**src/rtl/ekf_stage_sequencer.sv**
```systemverilog
// Host-side initiator for the EKF core stage handshake: one PRD per odometry
// command, then ASSOC followed by UPD or NEW for each queued observation.
module ekf_stage_sequencer #(
  parameter int DW      = 32,
  parameter int FIFO_AW = 3,
  parameter int VAL_CYC = 2,
  parameter int TIMEOUT = 4096,
  parameter int LM_W    = 10
) (
  input  logic            clk,
  input  logic            sys_rst,
  input  logic            odo_val,
  output logic            odo_rdy,
  input  logic [DW-1:0]   odo_vlr,
  input  logic [DW-1:0]   odo_alpha,
  input  logic            obs_val,
  output logic            obs_rdy,
  input  logic [DW-1:0]   obs_rk,
  input  logic [DW-1:0]   obs_phi,
  output logic [2:0]      stage_val,
  input  logic [2:0]      stage_rdy,
  input  logic            assoc_new,
  output logic [DW-1:0]   vlr,
  output logic [DW-1:0]   alpha,
  output logic [DW-1:0]   rk,
  output logic [DW-1:0]   phi,
  output logic [LM_W-1:0] landmark_num,
  output logic            busy,
  output logic            timeout_err
);

  localparam int DEPTH = 1 << FIFO_AW;
  localparam int VW    = $clog2(VAL_CYC + 1);
  localparam int TW    = $clog2(TIMEOUT + 1);

  localparam logic [2:0] STG_IDLE  = 3'd0;
  localparam logic [2:0] STG_PRD   = 3'd1;
  localparam logic [2:0] STG_NEW   = 3'd2;
  localparam logic [2:0] STG_UPD   = 3'd3;
  localparam logic [2:0] STG_ASSOC = 3'd4;

  localparam logic [FIFO_AW:0] FULL_CNT = {1'b1, {FIFO_AW{1'b0}}};
  localparam logic [VW-1:0]    VAL_LAST = VW'(VAL_CYC - 1);
  localparam logic [TW-1:0]    TO_LAST  = TW'(TIMEOUT - 1);

  typedef enum logic [3:0] {
    S_IDLE,
    S_POP,
    S_PRD_ISSUE,
    S_PRD_WAIT,
    S_ASSOC_ISSUE,
    S_ASSOC_WAIT,
    S_UPD_ISSUE,
    S_UPD_WAIT,
    S_NEW_ISSUE,
    S_NEW_WAIT,
    S_ERR
  } state_t;

  state_t state, state_n;

  logic [2*DW-1:0]  mem [DEPTH];
  logic [FIFO_AW-1:0] wr_ptr, rd_ptr;
  logic [FIFO_AW:0]   count;
  logic full, empty, push, pop;

  logic [VW-1:0] val_cnt;
  logic [TW-1:0] to_cnt;
  logic val_last, to_done, is_issue, is_wait, odo_hs;

  assign full     = (count == FULL_CNT);
  assign empty    = (count == '0);
  assign obs_rdy  = !full && !sys_rst;
  assign push     = obs_val && obs_rdy;
  assign pop      = (state == S_POP);
  assign odo_rdy  = (state == S_IDLE) && !sys_rst;
  assign odo_hs   = odo_val && odo_rdy;
  assign busy     = (state != S_IDLE);
  assign timeout_err = (state == S_ERR);
  assign val_last = (val_cnt == VAL_LAST);
  assign to_done  = (to_cnt == TO_LAST);
  assign is_issue = state inside {S_PRD_ISSUE, S_ASSOC_ISSUE, S_UPD_ISSUE, S_NEW_ISSUE};
  assign is_wait  = state inside {S_PRD_WAIT, S_ASSOC_WAIT, S_UPD_WAIT, S_NEW_WAIT};

  always_ff @(posedge clk or posedge sys_rst) begin
    if (sys_rst) begin
      state <= S_IDLE;
    end else begin
      state <= state_n;
    end
  end

  // Odometry wins over queued observations; a completion is only honoured in WAIT.
  always_comb begin
    state_n   = state;
    stage_val = STG_IDLE;
    case (state)
      S_IDLE: begin
        if (odo_val)     state_n = S_PRD_ISSUE;
        else if (!empty) state_n = S_POP;
      end
      S_POP: state_n = S_ASSOC_ISSUE;
      S_PRD_ISSUE: begin
        stage_val = STG_PRD;
        if (val_last) state_n = S_PRD_WAIT;
      end
      S_PRD_WAIT: begin
        if (stage_rdy == STG_PRD) state_n = S_IDLE;
        else if (to_done)         state_n = S_ERR;
      end
      S_ASSOC_ISSUE: begin
        stage_val = STG_ASSOC;
        if (val_last) state_n = S_ASSOC_WAIT;
      end
      S_ASSOC_WAIT: begin
        if (stage_rdy == STG_ASSOC) state_n = assoc_new ? S_NEW_ISSUE : S_UPD_ISSUE;
        else if (to_done)           state_n = S_ERR;
      end
      S_UPD_ISSUE: begin
        stage_val = STG_UPD;
        if (val_last) state_n = S_UPD_WAIT;
      end
      S_UPD_WAIT: begin
        if (stage_rdy == STG_UPD) state_n = S_IDLE;
        else if (to_done)         state_n = S_ERR;
      end
      S_NEW_ISSUE: begin
        stage_val = STG_NEW;
        if (val_last) state_n = S_NEW_WAIT;
      end
      S_NEW_WAIT: begin
        if (stage_rdy == STG_NEW) state_n = S_IDLE;
        else if (to_done)         state_n = S_ERR;
      end
      S_ERR:   state_n = S_ERR;
      default: state_n = S_IDLE;
    endcase
  end

  // The timeout counter is parked at zero through ISSUE so each WAIT starts fresh.
  always_ff @(posedge clk or posedge sys_rst) begin
    if (sys_rst) begin
      val_cnt <= '0;
      to_cnt  <= '0;
    end else if (is_issue) begin
      val_cnt <= val_last ? '0 : val_cnt + VW'(1);
      to_cnt  <= '0;
    end else if (is_wait) begin
      val_cnt <= '0;
      to_cnt  <= to_cnt + TW'(1);
    end else begin
      val_cnt <= '0;
      to_cnt  <= '0;
    end
  end

  always_ff @(posedge clk or posedge sys_rst) begin
    if (sys_rst) begin
      wr_ptr <= '0;
      rd_ptr <= '0;
      count  <= '0;
    end else begin
      if (push) wr_ptr <= wr_ptr + 1'b1;
      if (pop)  rd_ptr <= rd_ptr + 1'b1;
      if (push && !pop)      count <= count + 1'b1;
      else if (pop && !push) count <= count - 1'b1;
    end
  end

  always_ff @(posedge clk) begin
    if (push) mem[wr_ptr] <= {obs_rk, obs_phi};
  end

  always_ff @(posedge clk or posedge sys_rst) begin
    if (sys_rst) begin
      vlr          <= '0;
      alpha        <= '0;
      rk           <= '0;
      phi          <= '0;
      landmark_num <= '0;
    end else begin
      if (odo_hs) begin
        vlr   <= odo_vlr;
        alpha <= odo_alpha;
      end
      if (pop) {rk, phi} <= mem[rd_ptr];
      if (state == S_NEW_WAIT && stage_rdy == STG_NEW && landmark_num != '1)
        landmark_num <= landmark_num + LM_W'(1);
    end
  end

endmodule

```
**config.mk**
```make
export PLATFORM = ihp-sg13g2
export DESIGN_NAME = ekf_stage_sequencer
export DESIGN_NICKNAME = d
export VERILOG_FILES = /design/src/rtl/ekf_stage_sequencer.sv
export SDC_FILE = /design/constraint.sdc
export NUM_CORES = 1
export LEC_CHECK = 0
export ABC_CLOCK_PERIOD_IN_PS = 6800
export BUFFER_PORTS_ARGS = -buffer_cell sg13g2_buf_2
export CAP_MARGIN = 20
export CORE_ASPECT_RATIO = 1.4
export CORE_UTILIZATION = 63
export CTS_CLUSTER_DIAMETER = 60
export DETAILED_ROUTE_END_ITERATION = 8
export GPL_ROUTABILITY_DRIVEN = 0
export PLACE_DENSITY = 0.84
export SYNTH_ARGS = -nofsm -noshare
export SYNTH_HDL_FRONTEND = slang
export SYNTH_SLANG_ARGS = --single-unit
```
**constraint.sdc**
```tcl
create_clock -name clk -period 6.8 [get_ports clk]
set_clock_uncertainty 0.2 [all_clocks]
set_input_delay 1.36 -clock clk [delete_from_list [all_inputs] [get_ports clk]]
set_output_delay 1.36 -clock clk [all_outputs]
set_load 0.01 [all_outputs]
```
Yosys cells after proc, flatten, opt, wreduce, memory -nomap -nowiden --
Memories as Yosys holds them, arrays and structs flattened. A register that Yosys moved wholly into a read port is not among the register bits. Index checks and enable logic that the tools add are counted.
Cells by class: $add $sub $neg 7, eq/ne operators 23, muxes and demuxes 22, reductions and logical operators 19
Operators with widths (number):
- $mux 4 | 14
- $pmux 4 s11 | 1
- $mux 13 | 2
- $eq 4x3->1 const B | 4
- $eq 4x4->1 const B | 4
- $add 13x1->13 const B | 1
- $eq 13x12->1 const B | 1
- $pmux 3 s4 | 1
- $reduce_bool 4->1 | 3
- $add 10x1->10 const B | 1
- $ne 10x10->1 const B | 1
- $eq 4x2->1 const B | 2
- $logic_and 1x1->1 | 8
- $logic_not 4->1 | 2
- $ne 2x2->1 const B | 4
- $add 3x1->3 const B | 2
- $eq 3x2->1 const B | 2
- $reduce_and 5->1 | 1
- $add 4x1->4 const B | 1
- $eq 4x1->1 const B | 1
- $logic_not 1->1 | 4
- $mux 2 | 2
- $sub 4x1->4 const B | 1
- $eq 3x1->1 const B | 1
- other kinds (6) | 7
Word-level totals: bits in registers 103, memory bits (writable) 512, input bits 136, output and inout bits 145, word-level logic and storage cells 81, memories 1
Memory list:
- mem | words 8, width 64, read ports 1, clocked after Yosys merged registers in 1, write ports 1, RTL line 62 | logic [2*DW-1:0] mem [DEPTH];

Logic depth before layout (Yosys ltp) --
Gate-level depths: netlist of the first run.
word-level depth 8, mapped depth 9, gate-level depth less buffers 5

Least setup slack after synthesis of the first run --
OpenSTA, ideal clock, no wires.
path type input to output, start point input sys_rst, end point output odo_rdy, data arrival time 1.546 ns, data required time 5.240 ns, slack 3.694 ns, cell stages on the path 2, path buffers 1, cell sequence buf_16 nor2_1
Between the ends: cells in the longest elaborated chain, start to end 2
RTL lines:
- start: declaration | RTL line 11 | input logic sys_rst,
- $logic_not 1->1 (no source line)
- $logic_and 1x1->1 | RTL line 76 | assign odo_rdy = (state == S_IDLE) && !sys_rst;
- end: declaration | RTL line 13 | output logic odo_rdy,
Every way passes these cells.

Worst setup path in the final report of the first run --
start point input sys_rst, end point memory mem[4][9] (netlist name)
Between the ends: cells in the longest elaborated chain, start to end 5
RTL lines:
- $logic_not 1->1 (no source line)
- $logic_and 1x1->1 | RTL line 73 | assign obs_rdy = !full && !sys_rst;
- $logic_and 1x1->1 | RTL line 74 | assign push = obs_val && obs_rdy;
- $mux 1 | RTL line 171 | if (push) mem[wr_ptr] <= {obs_rk, obs_phi};
- $mux 1 (implied by the code) | RTL line 171
- end: declaration | RTL line 62
Every way passes these cells.

==> metrics.txt, run 1 <==
Yosys cell types=39; overall power=15.9 mW; Final min period=3550 ps; row cnt=92; # port buffers=280; worst setup path category=in2reg; Final period util=0.522; fillers=3117; Hold Path Origin=val_cnt[0]; Slew Limit Fails=0; Worst R2R Start=rd_ptr[0]; startpoint class of the critical path=input pin; CP Launch Point=sys_rst; ant diodes=0; Area contributors post-synth=dfrbpq_1 (60%), mux2_1 (19%), mux4_1 (8.8%), buf_8 (1.8%), buf_1 (1.4%); Finish-stage setup viols=0; worst slew pin tran=873 ps; Sw Share=0.209; Post-CTS Resized=0; grt ovf=0; Required @ worst endpoint=6810 ps; ratio of cells with drive above 1 in the final layout=0.139; tap cells=0; vias per cell=6.06; final core occ=0.753; Avg Cell Area, Syn=27.0 um2; post-synth top area share=0.598; worst reg-to-reg path cell count=9; clock latency on the worst-skew pair=330 ps; crit-path cells=buf_2, nand2b_2, a21oi_2, nand2b_2, nor3_1, buf_1, buf_1, buf_1, mux2_1; worst-case clock buffer depth=3; Crit. End Element=register; slew margin rel.=0.652; Hold Fails Final Rpt=0; Area growth, synth to finish=18.0%; leading area contributor after synthesis=dfrbpq_1; critical path's slowest cell=nor3_1; failing checks=fanout limit; largest net degree at the start of global routing=17; die area=111000 um2; initial core utilization=0.639; H-tree levels=4; clk sinks=679; critical path's largest stage delay=680 ps; CTS tree=built; Ys Warns=1; status=finished with violations; FF-to-FF End=phi[3]; Synth Cell Area=55700 um2; register area share after synthesis=0.598; Pwr Density=243 nW/um2; pins over their fanout limit=1; I/O pins=281; DR DRC count=0; total leakage power=1900 nW; reg-to-reg setup timing slack=4030 ps; synth cell count leaders=dfrbpq_1 (679), mux2_1 (576), mux4_1 (128); Die Span X=286 um; register share of total power=0.539; first-pass GRT wire length=144000 um; Core ar.=87100 um2; Max Freq=0.282 GHz; Hold Slack=61.1 ps; worst-path maximum fanout=8; Crit path arrival time=3560 ps; CTS root buffer=buf_16; wire per inst=31.8 um; Die Ht=387 um; TritonCTS buffer count=103; initial drt markers=666; nets=3065; wirelength, routed=93500 um; P_sw=3.33 mW; cells after synthesis=2064; VDD IR max=5140 uV; GRT Overall Usage=0.109; # Max-Cap Violations=0; unrepaired setup endpoints after global routing=false; Worst-path clk slew=20 ps; initial antenna violation count=0; 1st-pass router iterations=5; cell mode on critical path=buf_1; Top FF cell, synth=dfrbpq_1; Routed Antenna Nets=0; setup tns final=0 ps; vias post-DR=17800; CTS Hold Bufs=0; Seq cells post-synth=679; postcts setup bufs=0; Gate power share=0.235; min-delay worst type=reg2reg; count leader, synth=dfrbpq_1; Critical path destination=mem[4][9]; clock share of power=0.226; HPWL Detailed=69900 um; Int Power=12.6 mW; vias in the first global route=19600
[logic make-up (layout without fill, tap and decap cells)]
logic type	after synthesis	after routing	synth area share
muxes	708	708	0.277
DFF	679	679	0.598
buffers and inverters	239	605	0.0523
other	1	512	0.000130
xor gates and xnor gates	30	30	0.00782
AOI/OAI and AO/OA	157	157	0.0262
and+or+nand+nor	250	250	0.0390
[critical path: cells and delay by family]
| family | cells | cell delay (ps) |
|---|---|---|
| AND/OR/NAND/NOR | 3 | 900 |
| multiplexers | 1 | 220 |
| buffers and inverters | 4 | 950 |
| AO/OA/AOI/OAI | 1 | 120 |
[layer usage]
metal | vias up | wire length (um) | GRT usage
Metal3 | 199 | 40800 | 0.168
Metal2 | 8342 | 51300 | 0.275
Metal1 | 9285 | - | -
Metal5 | - | 0 | 0
Metal4 | 0 | 1300 | 0.00161
[registers in the layout, summed over array words and instances, names as in the netlist]
signal and count:
alpha 32, count 4, vlr 32, to_cnt 13, rk 32, val_cnt 2
state 4, landmark_num 10, wr_ptr 3, rd_ptr 3, phi 32, mem 512
[worst min path at each step]
stage,end,slack [ps],depth (start not counted)
4_1_cts,val_cnt[0],60,1
2_1_floorplan,val_cnt[0],40,1
6_report,val_cnt[0],60,1
5_1_grt,val_cnt[0],70,1
3_5_place_dp,val_cnt[0],50,1
3_3_place_gp,val_cnt[0],50,1
[per-stage QoR]
stage          std cells  area [um2]  setup WS, ps
4_1_cts             2941       65600          3310
2_1_floorplan       2575       59400          2130
3_3_place_gp        2824       60500          3040
3_5_place_dp        2824       60500          2930
6_report            2941       65600          3250
5_1_grt             2941       65600          3160
[final cells by class]
type	instances	area, um2	share of cell area
sequential	679	33300	0.507
clock inverter	3	21.8	0.000332
inverter	15	81.6	0.00124
multi-input combinational	1145	19500	0.297
clock buffer	114	5150	0.0784
tie	512	3720	0.0566
timing repair buffer	473	3940	0.0600
[layout by cell type (no fill, tap or decap), drive strengths merged, types with 19 or more instances in the layout]
master | netlist | layout
dfrbpq | 679 | 679
nor2b | 73 | 73
nor2 | 30 | 30
o21ai | 73 | 73
a21oi | 73 | 73
buf | 224 | 587
xnor2 | 19 | 19
mux2 | 580 | 580
mux4 | 128 | 128
tiehi | 1 | 512
nand2 | 87 | 87
[power by group through the flow]
stage          clock (mW)  combinational (mW)  sequential [mW]
6_report             3.60                3.74             8.58
3_3_place_gp            0                3.62             8.53
4_1_cts              3.61                3.76             8.59
3_5_place_dp            0                3.70             8.62
5_1_grt              3.75                4.04             8.72
2_1_floorplan           0                2.93             8.41
Power figures use the tool's default switching activity.
==> run 2: changes to the inputs <==
==> config.mk (replaced) <==
export PLATFORM = ihp-sg13g2
export DESIGN_NAME = ekf_stage_sequencer
export DESIGN_NICKNAME = d
export VERILOG_FILES = /design/src/rtl/ekf_stage_sequencer.sv
export SDC_FILE = /design/constraint.sdc
export NUM_CORES = 1
export LEC_CHECK = 0
export ABC_CLOCK_PERIOD_IN_PS = 3400
export BUFFER_PORTS_ARGS = -buffer_cell sg13g2_buf_2
export CAP_MARGIN = 20
export CORE_ASPECT_RATIO = 1.4
export CORE_UTILIZATION = 59
export CTS_CLUSTER_DIAMETER = 60
export DETAILED_ROUTE_END_ITERATION = 8
export GPL_ROUTABILITY_DRIVEN = 0
export PLACE_DENSITY = 0.79
export SYNTH_ARGS = -nofsm -noshare
export SYNTH_HDL_FRONTEND = slang
export SYNTH_SLANG_ARGS = --single-unit
==> constraint.sdc (replaced) <==
create_clock -name clk -period 3.4 [get_ports clk]
set_clock_uncertainty 0.2 [all_clocks]
set_input_delay 0.68 -clock clk [delete_from_list [all_inputs] [get_ports clk]]
set_output_delay 0.68 -clock clk [all_outputs]
set_load 0.01 [all_outputs]
==> metrics.txt, run 2 (synthesis gave the netlist of run 1 again) <==
Final Non-Filler Cells=2965; die area=117000 um2; HPWL Detailed=71500 um; Die Span X=295 um; setup tns final=0 ps; CTS root buffer=buf_16; ant diodes=0; clock latency on the worst-skew pair=340 ps; final core occ=0.708; Biggest register=mem; CTS Hold Bufs=0; 1st-pass router iterations=5; initial drt markers=809; Hold Fails Final Rpt=0; Required @ worst endpoint=3420 ps; clk sinks=679; unrepaired setup endpoints after global routing=false; placed cell count=2851; I/O pins=281; wirelength, routed=95100 um; wire per inst=32.1 um; vias per cell=6.01; Hold Slack=64.8 ps; Largest register FFs=512; grt ovf=0; sequential standard cell area=33300 um2; failing checks=fanout limit; critical path's slowest cell=buf_1; fillers=3645; Post-CTS Resized=0; Crit path arrival time=2260 ps; initial antenna violation count=0; leading cell type in the layout, fill and taps excluded=dfrbpq_1; TritonCTS buffer count=102; ratio of cells with drive above 1 in the final layout=0.144; # Max-Cap Violations=0; area of the multi-input gates=19500 um2; Worst-path clk slew=20 ps; Final min period=2240 ps; WP buf/inv=3; nets=3091; postcts setup bufs=0; H-tree levels=4; min-delay worst type=reg2reg; worst setup path category=in2reg; CTS tree=built; Area growth, synth to finish=18.4%; Slew Limit Fails=0; Design Area, Final=65900 um2; Pwr Density=483 nW/um2; Routed Antenna Nets=0; Finish-stage setup viols=0; vias post-DR=17800; worst-case clock buffer depth=3; row cnt=95; worst-path maximum fanout=8; largest net degree at the start of global routing=17; total leakage power=2250 nW; DR DRC count=0; worst slew pin tran=422 ps; Core ar.=93100 um2; critical path's largest stage delay=370 ps; first-pass GRT wire length=146000 um; vias in the first global route=19700; tap cells=0; Die Ht=398 um; VDD IR max=6060 uV; Final period util=0.660; GRT Overall Usage=0.104; Placed Area=60700 um2; Crit. End Element=register; initial core utilization=0.598; pins over their fanout limit=1; top cell family by delay on the critical path=buffers and inverters; most frequent cells in the layout=dfrbpq_1 (679), mux2_1 (576), tiehi (512), buf_2 (296), buf_1 (200); startpoint class of the critical path=input pin; crit-path cells=buf_2, nand2b_2, a21oi_2, nand2b_2, nor3_1, buf_1, buf_1, mux2_1; # port buffers=280; status=finished with violations; slew margin rel.=0.832; Max Freq=0.446 GHz
==> run 2: power breakdown <==
part	internal, mW	switching [mW]
Sequential	15.8	1.34
Clock	4.82	2.35
Combinational	4.55	2.96
==> run 2: per-stage QoR <==
stage / power [mW] / worst slack (ps)
4_1_cts: 31.9 / 1200
5_1_grt: 33.0 / 1050
6_report: 31.8 / 1160
2_1_floorplan: 22.7 / 798
3_5_place_dp: 24.7 / 833
3_3_place_gp: 24.4 / 937
==> run 2: final cells by class <==
type	count	area share
clock buffers	113	0.0778
clock inverters	1	0.0000826
inverters	15	0.00127
multi-input cells	1145	0.296
flip-flops and latches	679	0.505
tie cells	512	0.0564
repair buffers	500	0.0639
==> run 2: final timing paths <==
| kind | depth (start not counted) | end | slack [ps] | startpoint |
|---|---|---|---|---|
| worst max-delay path | 8 | mem[6][48] | 1160 | sys_rst |
| max in group asynchronous | 5 | to_cnt[11] | 1750 | sys_rst |
| worst max register to register | 6 | phi[0] | 1290 | rd_ptr[0] |
| worst min register to register | 1 | val_cnt[0] | 60 | val_cnt[0] |
| worst min-delay path | 1 | val_cnt[0] | 60 | val_cnt[0] |
| min in group asynchronous | 2 | rk[4] | 550 | sys_rst |
==> run 2: routing by layer <==
metal | routed length, um | part of all wire | up-vias | track usage
Metal1 | - | - | 9338 | -
Metal2 | 52700 | 0.55 | 8299 | 0.264
Metal3 | 41100 | 0.43 | 196 | 0.158
Metal4 | 1300 | 0.014 | 0 | 0.00139
Metal5 | 0 | 0 | - | 0
==> run 3: changes to the inputs <==
==> config.mk (replaced) <==
export PLATFORM = ihp-sg13g2
export DESIGN_NAME = ekf_stage_sequencer
export DESIGN_NICKNAME = d
export VERILOG_FILES = /design/src/rtl/ekf_stage_sequencer.sv
export SDC_FILE = /design/constraint.sdc
export NUM_CORES = 1
export LEC_CHECK = 0
export ABC_CLOCK_PERIOD_IN_PS = 1900
export BUFFER_PORTS_ARGS = -buffer_cell sg13g2_buf_2
export CAP_MARGIN = 20
export CORE_ASPECT_RATIO = 1.4
export CORE_UTILIZATION = 53
export CTS_CLUSTER_DIAMETER = 60
export DETAILED_ROUTE_END_ITERATION = 8
export GPL_ROUTABILITY_DRIVEN = 0
export PLACE_DENSITY = 0.75
export SYNTH_ARGS = -nofsm -noshare
export SYNTH_HDL_FRONTEND = slang
export SYNTH_SLANG_ARGS = --single-unit
==> constraint.sdc (replaced) <==
create_clock -name clk -period 1.9 [get_ports clk]
set_clock_uncertainty 0.2 [all_clocks]
set_input_delay 0.38 -clock clk [delete_from_list [all_inputs] [get_ports clk]]
set_output_delay 0.38 -clock clk [all_outputs]
set_load 0.01 [all_outputs]
==> metrics.txt, run 3 (synthesis gave the netlist of run 1 again) <==
Crit. End Element=primary output; WP buf/inv=2; Finish-stage setup viols=0; row cnt=101; critical path's largest stage delay=260 ps; startpoint class of the critical path=register; Required @ worst endpoint=1320 ps; worst-path maximum fanout=8; Placed Area=62000 um2; Crit path arrival time=1150 ps; VDD IR max=12500 uV; GR Util Metal4=0; Hold Fails Final Rpt=0; CTS root buffer=buf_16; Final period util=0.912; ratio of cells with drive above 1 in the final layout=0.177; I/O pins=281; first-pass GRT wire length=152000 um; crit-path cells=inv_1, nor2_1, nand2_1, a21oi_1, buf_2; # port buffers=280; pins over their fanout limit=1; worst setup path category=reg2out; Metal3 usage=0.153; unrepaired setup endpoints after global routing=false; HPWL Detailed=74200 um; critical path's slowest cell=dfrbpq_1; DR DRC count=0; Worst-path clk slew=20 ps; Largest register FFs=512; Pwr Density=848 nW/um2; worst slew pin tran=401 ps; fillers=4497; # Max-Cap Violations=0; worst-case clock buffer depth=3; placed cell count=2888; tap cells=0; die area=129000 um2; ant diodes=0; vias per cell=5.94; Die Ht=418 um; leading cell type in the layout, fill and taps excluded=dfrbpq_1; slew margin rel.=0.840; Slew Limit Fails=0; wirelength, routed=101000 um; Metal2 usage=0.251; Final Non-Filler Cells=3067; 1st-pass router iterations=4; top cell family by delay on the critical path=flip-flops; CTS tree=built; initial core utilization=0.533; min-delay worst type=in2reg; vias post-DR=18200; GRT Overall Usage=0.0992; TritonCTS buffer count=104; total leakage power=2860 nW; Die Span X=309 um; postcts setup bufs=0; H-tree levels=4; Routed Antenna Nets=0; largest net degree at the start of global routing=17; grt ovf=0; Design Area, Final=68200 um2; Core ar.=104000 um2; Area growth, synth to finish=22.5%; initial drt markers=745; clock latency on the worst-skew pair=330 ps; vias in the first global route=20100; initial antenna violation count=0; Final min period=1730 ps; GR peak layer=Metal2; wire per inst=32.9 um; failing checks=fanout limit; Max Freq=0.577 GHz; Biggest register=mem; most frequent cells in the layout=dfrbpq_1 (679), mux2_1 (576), tiehi (512), buf_2 (339); clk sinks=679; nets=3189; status=finished with violations
run 3: cell count changes in the layout (fill, tap and decap cells not counted), sizes merged:
cell / delta
inv: +3
dlygate4sd3: +59
buf: +40
run 3: power by group:
group / internal [mW] / switching, mW
Combinational: 8.59 / 5.52
Clock: 8.78 / 4.28
Sequential: 28.3 / 2.36
run 3: final timing paths:
kind                       cells past startpoint          start            to  slack (ps)
max                                            5       state[3]  stage_val[1]         170
min                                            2  odo_alpha[12]     alpha[12]          50
max reg2reg                                    7       count[0]    mem[5][11]         180
min reg2reg                                    1     val_cnt[0]    val_cnt[0]          60
max in group asynchronous                      5        sys_rst      alpha[3]         780
min in group asynchronous                      4        sys_rst    to_cnt[11]         380
run 3: layer usage:
metal / vias up / share of wire / wire, um
Metal5: - / 0.000030 / 3
Metal4: 2 / 0.0097 / 980
Metal1: 9542 / - / -
Metal3: 183 / 0.43 / 43400
Metal2: 8486 / 0.56 / 56500
run 3: worst register-to-register path, stage by stage (launching register included):
cell and delay (ps):
dfrbpq_1 240, nor3_2 90, a21oi_2 150, buf_2 140, nand4_1 270, buf_4 180
buf_2 160, mux2_1 170
run 3: final cells by class:
cell class | count | area, um2 | share of cell area
clock buffer | 116 | 5220 | 0.0766
inverter | 15 | 87.1 | 0.00128
multi-input combinational | 1145 | 19500 | 0.286
sequential | 679 | 33300 | 0.488
clock inverter | 4 | 23.6 | 0.000346
tie | 512 | 3720 | 0.0545
timing repair buffer | 596 | 6380 | 0.0936
run 3: what timing repair did:
item	CTS	global route
resized for setup	1	1
hold endpoints to repair	57	2
hold buffers	57	2
endpoints found under the setup margin	8	8
run 3: through the flow:
| step | power (mW) | TNS [ps] | utilization | hold slack (ps) | setup slack, ps |
|---|---|---|---|---|---|
| 2_1_floorplan | 40.5 | 0 | - | 39.2 | 255 |
| 3_3_place_gp | 44.2 | -2660 | 0.593 | 52.8 | -81.1 |
| 3_5_place_dp | 44.8 | -2890 | 0.593 | 50.9 | -242 |
| 4_1_cts | 58.0 | 0 | 0.652 | 0.0984 | 75.1 |
| 5_1_grt | 60.0 | 0 | 0.653 | 0.0565 | 1.36 |
| 6_report | 57.8 | 0 | 0.653 | 54.7 | 167 |
